### src/rtl/memory_pkg.sv
// Shared types and default widths for the two-port memory arbiter.
package memory_pkg;

   localparam int ADDR_W_DEF = 4;
   localparam int DATA_W_DEF = 4;

   typedef enum logic [1:0] {
      IDLE    = 2'd0,
      ACCESS  = 2'd1,
      RESPOND = 2'd2
   } state_e;

endpackage

### src/rtl/rr_arbiter2.sv
// Two-way round-robin selector: one-hot grant, pointer chooses the winner only on contention.
module rr_arbiter2 (
   input  logic [1:0] req_i,
   input  logic       ptr_i,
   output logic [1:0] gnt_o
);

   // ptr_i = 1 favours requester 1; a lone request always wins.
   always_comb begin
      gnt_o = req_i;
      if (req_i == 2'b11) begin
         gnt_o = ptr_i ? 2'b10 : 2'b01;
      end
   end

endmodule

### src/rtl/memory_arbiter.sv
// Arbitrates two requesters onto one external memory port, one 3-cycle access at a time.
module memory_arbiter
   import memory_pkg::*;
#(
   parameter int ADDR_W = ADDR_W_DEF,
   parameter int DATA_W = DATA_W_DEF
) (
   input  logic              clk,
   input  logic              reset_n,
   input  logic              req0,
   input  logic              req1,
   input  logic              we0,
   input  logic              we1,
   input  logic [ADDR_W-1:0] addr0,
   input  logic [ADDR_W-1:0] addr1,
   input  logic [DATA_W-1:0] wdata0,
   input  logic [DATA_W-1:0] wdata1,
   output logic              ack0,
   output logic              ack1,
   output logic [DATA_W-1:0] rdata0,
   output logic [DATA_W-1:0] rdata1,
   output logic              busy,
   output logic [ADDR_W-1:0] mem_address,
   output logic [DATA_W-1:0] mem_data_in,
   output logic              mem_write_enable,
   input  logic [DATA_W-1:0] mem_data_out,
   output state_e            dbg_state_o
);

   state_e            state_q, state_d;
   logic              ptr_q, ptr_d;
   logic              sel_q, sel_d;
   logic              we_q, we_d;
   logic [ADDR_W-1:0] addr_q, addr_d;
   logic [DATA_W-1:0] wdata_q, wdata_d;
   logic [DATA_W-1:0] rdata0_q, rdata0_d;
   logic [DATA_W-1:0] rdata1_q, rdata1_d;
   logic [1:0]        gnt;

   rr_arbiter2 u_rr (
      .req_i ({req1, req0}),
      .ptr_i (ptr_q),
      .gnt_o (gnt)
   );

   always_ff @(posedge clk or negedge reset_n) begin
      if (!reset_n) begin
         state_q  <= IDLE;
         ptr_q    <= 1'b0;
         sel_q    <= 1'b0;
         we_q     <= 1'b0;
         addr_q   <= '0;
         wdata_q  <= '0;
         rdata0_q <= '0;
         rdata1_q <= '0;
      end else begin
         state_q  <= state_d;
         ptr_q    <= ptr_d;
         sel_q    <= sel_d;
         we_q     <= we_d;
         addr_q   <= addr_d;
         wdata_q  <= wdata_d;
         rdata0_q <= rdata0_d;
         rdata1_q <= rdata1_d;
      end
   end

   always_comb begin
      state_d  = state_q;
      ptr_d    = ptr_q;
      sel_d    = sel_q;
      we_d     = we_q;
      addr_d   = addr_q;
      wdata_d  = wdata_q;
      rdata0_d = rdata0_q;
      rdata1_d = rdata1_q;
      case (state_q)
         IDLE: begin
            if (gnt != 2'b00) begin
               state_d = ACCESS;
               sel_d   = gnt[1];
               ptr_d   = gnt[0];
               we_d    = gnt[1] ? we1    : we0;
               addr_d  = gnt[1] ? addr1  : addr0;
               wdata_d = gnt[1] ? wdata1 : wdata0;
            end
         end
         ACCESS: begin
            state_d = RESPOND;
            // Read data is latched as RESPOND begins so rdata is already valid alongside ack.
            if (!we_q) begin
               if (sel_q) rdata1_d = mem_data_out;
               else       rdata0_d = mem_data_out;
            end
         end
         RESPOND: begin
            state_d = IDLE;
         end
         default: begin
            state_d = IDLE;
         end
      endcase
   end

   // Strobes decode straight from state so an asynchronous reset kills them at once.
   assign mem_write_enable = (state_q == ACCESS) && we_q;
   assign ack0             = (state_q == RESPOND) && !sel_q;
   assign ack1             = (state_q == RESPOND) && sel_q;
   assign busy             = (state_q != IDLE);
   assign mem_address      = addr_q;
   assign mem_data_in      = wdata_q;
   assign rdata0           = rdata0_q;
   assign rdata1           = rdata1_q;
   assign dbg_state_o      = state_q;

endmodule

### config.mk
export PLATFORM = asap7
export DESIGN_NAME = memory_arbiter
export DESIGN_NICKNAME = d
export VERILOG_FILES = /design/src/rtl/memory_pkg.sv /design/src/rtl/rr_arbiter2.sv /design/src/rtl/memory_arbiter.sv
export SDC_FILE = /design/constraint.sdc
export NUM_CORES = 1
export LEC_CHECK = 0
export ABC_CLOCK_PERIOD_IN_PS = 290
export BUFFER_PORTS_ARGS = -buffer_cell BUFx2_ASAP7_75t_R
export CAP_MARGIN = 30
export CORE_MARGIN = 0.75
export CORE_UTILIZATION = 45
export CORNER = TC
export CTS_CLUSTER_SIZE = 28
export DETAILED_ROUTE_END_ITERATION = 10
export MAX_ROUTING_LAYER = M5
export PLACE_DENSITY = 0.82
export SLEW_MARGIN = 10
export SYNTH_ARGS = -nofsm -noshare
export SYNTH_HDL_FRONTEND = slang
export SYNTH_HIERARCHICAL = 1
export SYNTH_MINIMUM_KEEP_SIZE = 0
export SYNTH_SLANG_ARGS = --single-unit
### constraint.sdc
# times in ps, capacitances in fF
create_clock -name clk -period 290 [get_ports clk]
set_input_delay 14.5 -clock clk [delete_from_list [all_inputs] [get_ports clk]]
set_output_delay 14.5 -clock clk [all_outputs]
set_load 2 [all_outputs]
==> impl_metrics.tcl <==
set metrics [dict create \
    cts_resized 0 \
    viasPerCell 5.544 \
    die_x_um 7.475 \
    clk_latency_ps 46 \
    dr.pass1.iters 2 \
    boundaryPins 48 \
    post-route-util 0.6623 \
    synth_comb_area_leader "compound AO/OA/AOI/OAI gates" \
    ys_warn_count 33 \
    crit_buf_inv 3 \
    relSlewSlack 0.7193 \
    status "finished, final reports clean" \
    grt_pass1_wl_um 514 \
    drv_slew 0 \
    synth_area_leaders "DFFASRHQNx1 (50%), AOI21x1 (8.7%), INVx1 (8.4%)" \
    synth_top_flop_cell "DFFASRHQNx1" \
    synth_top_area_share 0.4955 \
    syn_inst 117 \
    core.rowCount 21 \
    min_path_type "in2reg" \
    yosys.cell_count.top_type "INVx1" \
    clk_pin_slew_ps 35 \
    syn_area_um2 16.07 \
    grt_max_degree 22 \
    clock_skew_ps 4.516 \
    synthAdderAreaFrac 0 \
    overflow 0 \
    ir_drop_mv 5.923 \
    critPathArrivalTime_ps 301 \
    ys_ff_latch 21 \
    clockRootBuffer "BUFx2" \
    vias 1314 \
    cts_max_level 1 \
    finalSetupTns_ps 0 \
    clock-sinks 21 \
    crit_chain "INVx1 > OA21x2 > OAI21x1 > INVx8 > OA211x2 > BUFx2 > AOI21x1" \
    drt_iter0_markers 43 \
    wl_per_cell_um 1.312 \
    port_buffers 47 \
    post-cts-setup-buffer-count 0 \
    post-route-period-util 0.9353 \
    initial_core_util 0.4770 \
    die_h_um 7.475 \
    flow.area_growth_from_synthesis_pct 38.84 \
    cp_max_fo 13 \
    fin_crit_ps 271.2 \
    cts_tree "built" \
    ys_types 21 \
    multi_input_area_um2 6.022 \
    yosys.area_share.simple 0.1506 \
    routed_wl_um 311 \
    grt_usage 0.09253 \
    yosys.area_share.xor_xnor 0 \
    setup_viol 0 \
    cts_buffer_depth 2 \
    total_leakage_power_nw 14.30 \
    required_ps 320 \
    ys_seq_area_frac 0.4955 \
    dieArea_um2 55.88 \
    cts_made_buffers 3 \
    drtAntennaViolNets 0 \
    final_nets 222 \
    hold_viol_final 0 \
    nFillCells 181 \
    drive_gt1_frac 0.4154 \
    yosysTopAreaCell "DFFASRHQNx1" \
    drv_cap 0 \
    drcViolationCount 0 \
    power.density_mw_per_mm2 20960 \
    ff_latch_area_um2 7.961 \
    synth-compound-area-share 0.2241 \
    dp_hpwl_um 246.7 \
    antenna_cells 0 \
    critical_path.max_stage_delay_ps 68 \
    avgSynthCellArea_um2 0.1373 \
    crit_type "reg2reg" \
    crit_slowest_cell "DFFASRHQNx1" \
    path_delay_family "compound AO/OA/AOI/OAI gates" \
    critPathLaunchType "flip-flop" \
    end_kind "flip-flop" \
    worst_pin_slew_ps 89.82 \
    rsz0062_at_grt "no" \
    gp_congestion 0.5343 \
    core_region_area_um2 33.68 \
    clock.fmax_mhz 3687 \
    synth-async-reset-ratio 1.000 \
    synth_common_cells "INVx1 (31), DFFASRHQNx1 (21), AOI21x1 (12)" \
    first_global_vias 1272 \
]
[worst min-delay path: stages]
cell and delay (ps):
BUFx2 15, NAND2x1 8, OA211x2 23, AOI21x1 8
[layout make-up]
| type | instances | area share |
|---|---|---|
| clock buffers | 4 | 0.01307 |
| inverters | 33 | 0.06993 |
| repair buffers | 59 | 0.1941 |
| tie cells | 21 | 0.04118 |
| multi-input cells | 57 | 0.2699 |
| flip-flops and latches | 21 | 0.3569 |
| well taps | 42 | 0.05490 |
[flip-flops by register name (all words and copies together) (netlist names)]
signal / count
rdata1: 4
rdata0: 4
mem_data_in: 4
dbg_state_o: 2
ptr_q: 1
we_q: 1
mem_address: 4
sel_q: 1
[power breakdown]
part	total (mW)	internal, mW	leakage (nW)	switching [mW]
logic	0.240	0.113	10.2	0.128
registers	0.188	0.149	3.78	0.0387
clock network	0.0390	0.0141	0.273	0.0249
[cells in the final DEF, fill, tap and decap left out, types with 2 or more instances in the layout]
master / n
AND3x1: 3
AND5x1: 4
AO21x1: 6
AOI21x1: 12
BUFx2: 61
BUFx3: 2
DFFASRHQNx1: 21
INVx1: 31
NAND2x1: 9
OA211x2: 9
OA21x2: 5
OR5x1: 4
TIEHIx1: 21
[path summary, 6_finish.rpt]
| kind | from | to | slack, ps | cells after the start |
|---|---|---|---|---|
| min in group asynchronous | reset_n | dbg_state_o[0] | 5 | 3 |
| min reg2reg | mem_address[2] | mem_address[2] | 56 | 1 |
| max in group asynchronous | reset_n | dbg_state_o[1] | 260 | 3 |
| max reg2reg | ptr_q | mem_data_in[0] | 19 | 7 |
| min | addr1[2] | mem_address[2] | 0.6 | 4 |
| max | ptr_q | mem_data_in[0] | 19 | 7 |
[logic make-up (layout without fill, tap and decap cells)]
logic type,count (synthesis),in the layout
buf+inv,38,96
compound gates,33,33
simple gates,24,24
flops,21,21
other cells,1,21
[repair_timing]
action | in CTS | in global routing
hold buffers | 3 | 7
hold endpoints to repair | 22 | 6
endpoints found under the setup margin | 0 | 0
[stage by stage]
step / cell area (um^2) / hold WS, ps / total power [mW] / setup WS, ps / cells
after CTS: 21.80 / 0.1230 / 0.4669 / 34.05 / 230
after floorplan: 16.94 / -6.663 / 0.3656 / 30.19 / 137
after detailed placement: 21.29 / 31.25 / 0.4293 / 35.19 / 223
final: 22.31 / 0.6072 / 0.4675 / 18.78 / 237
after global routing: 22.31 / 0.003289 / 0.4877 / 10.11 / 237
after global placement: 21.29 / 29.49 / 0.4247 / 41.17 / 223
[routing by layer]
| layer | vias up | global-route usage | routed length (um) |
|---|---|---|---|
| M1 | 519 | - | - |
| M2 | 672 | 0.1364 | 105 |
| M3 | 84 | 0.1437 | 158 |
| M4 | 39 | 0.02577 | 23 |
| M5 | 0 | 0.04277 | 24 |
| M6 | 0 | - | 0 |
| M7 | - | - | 0 |
Power figures use the tool's default switching activity.
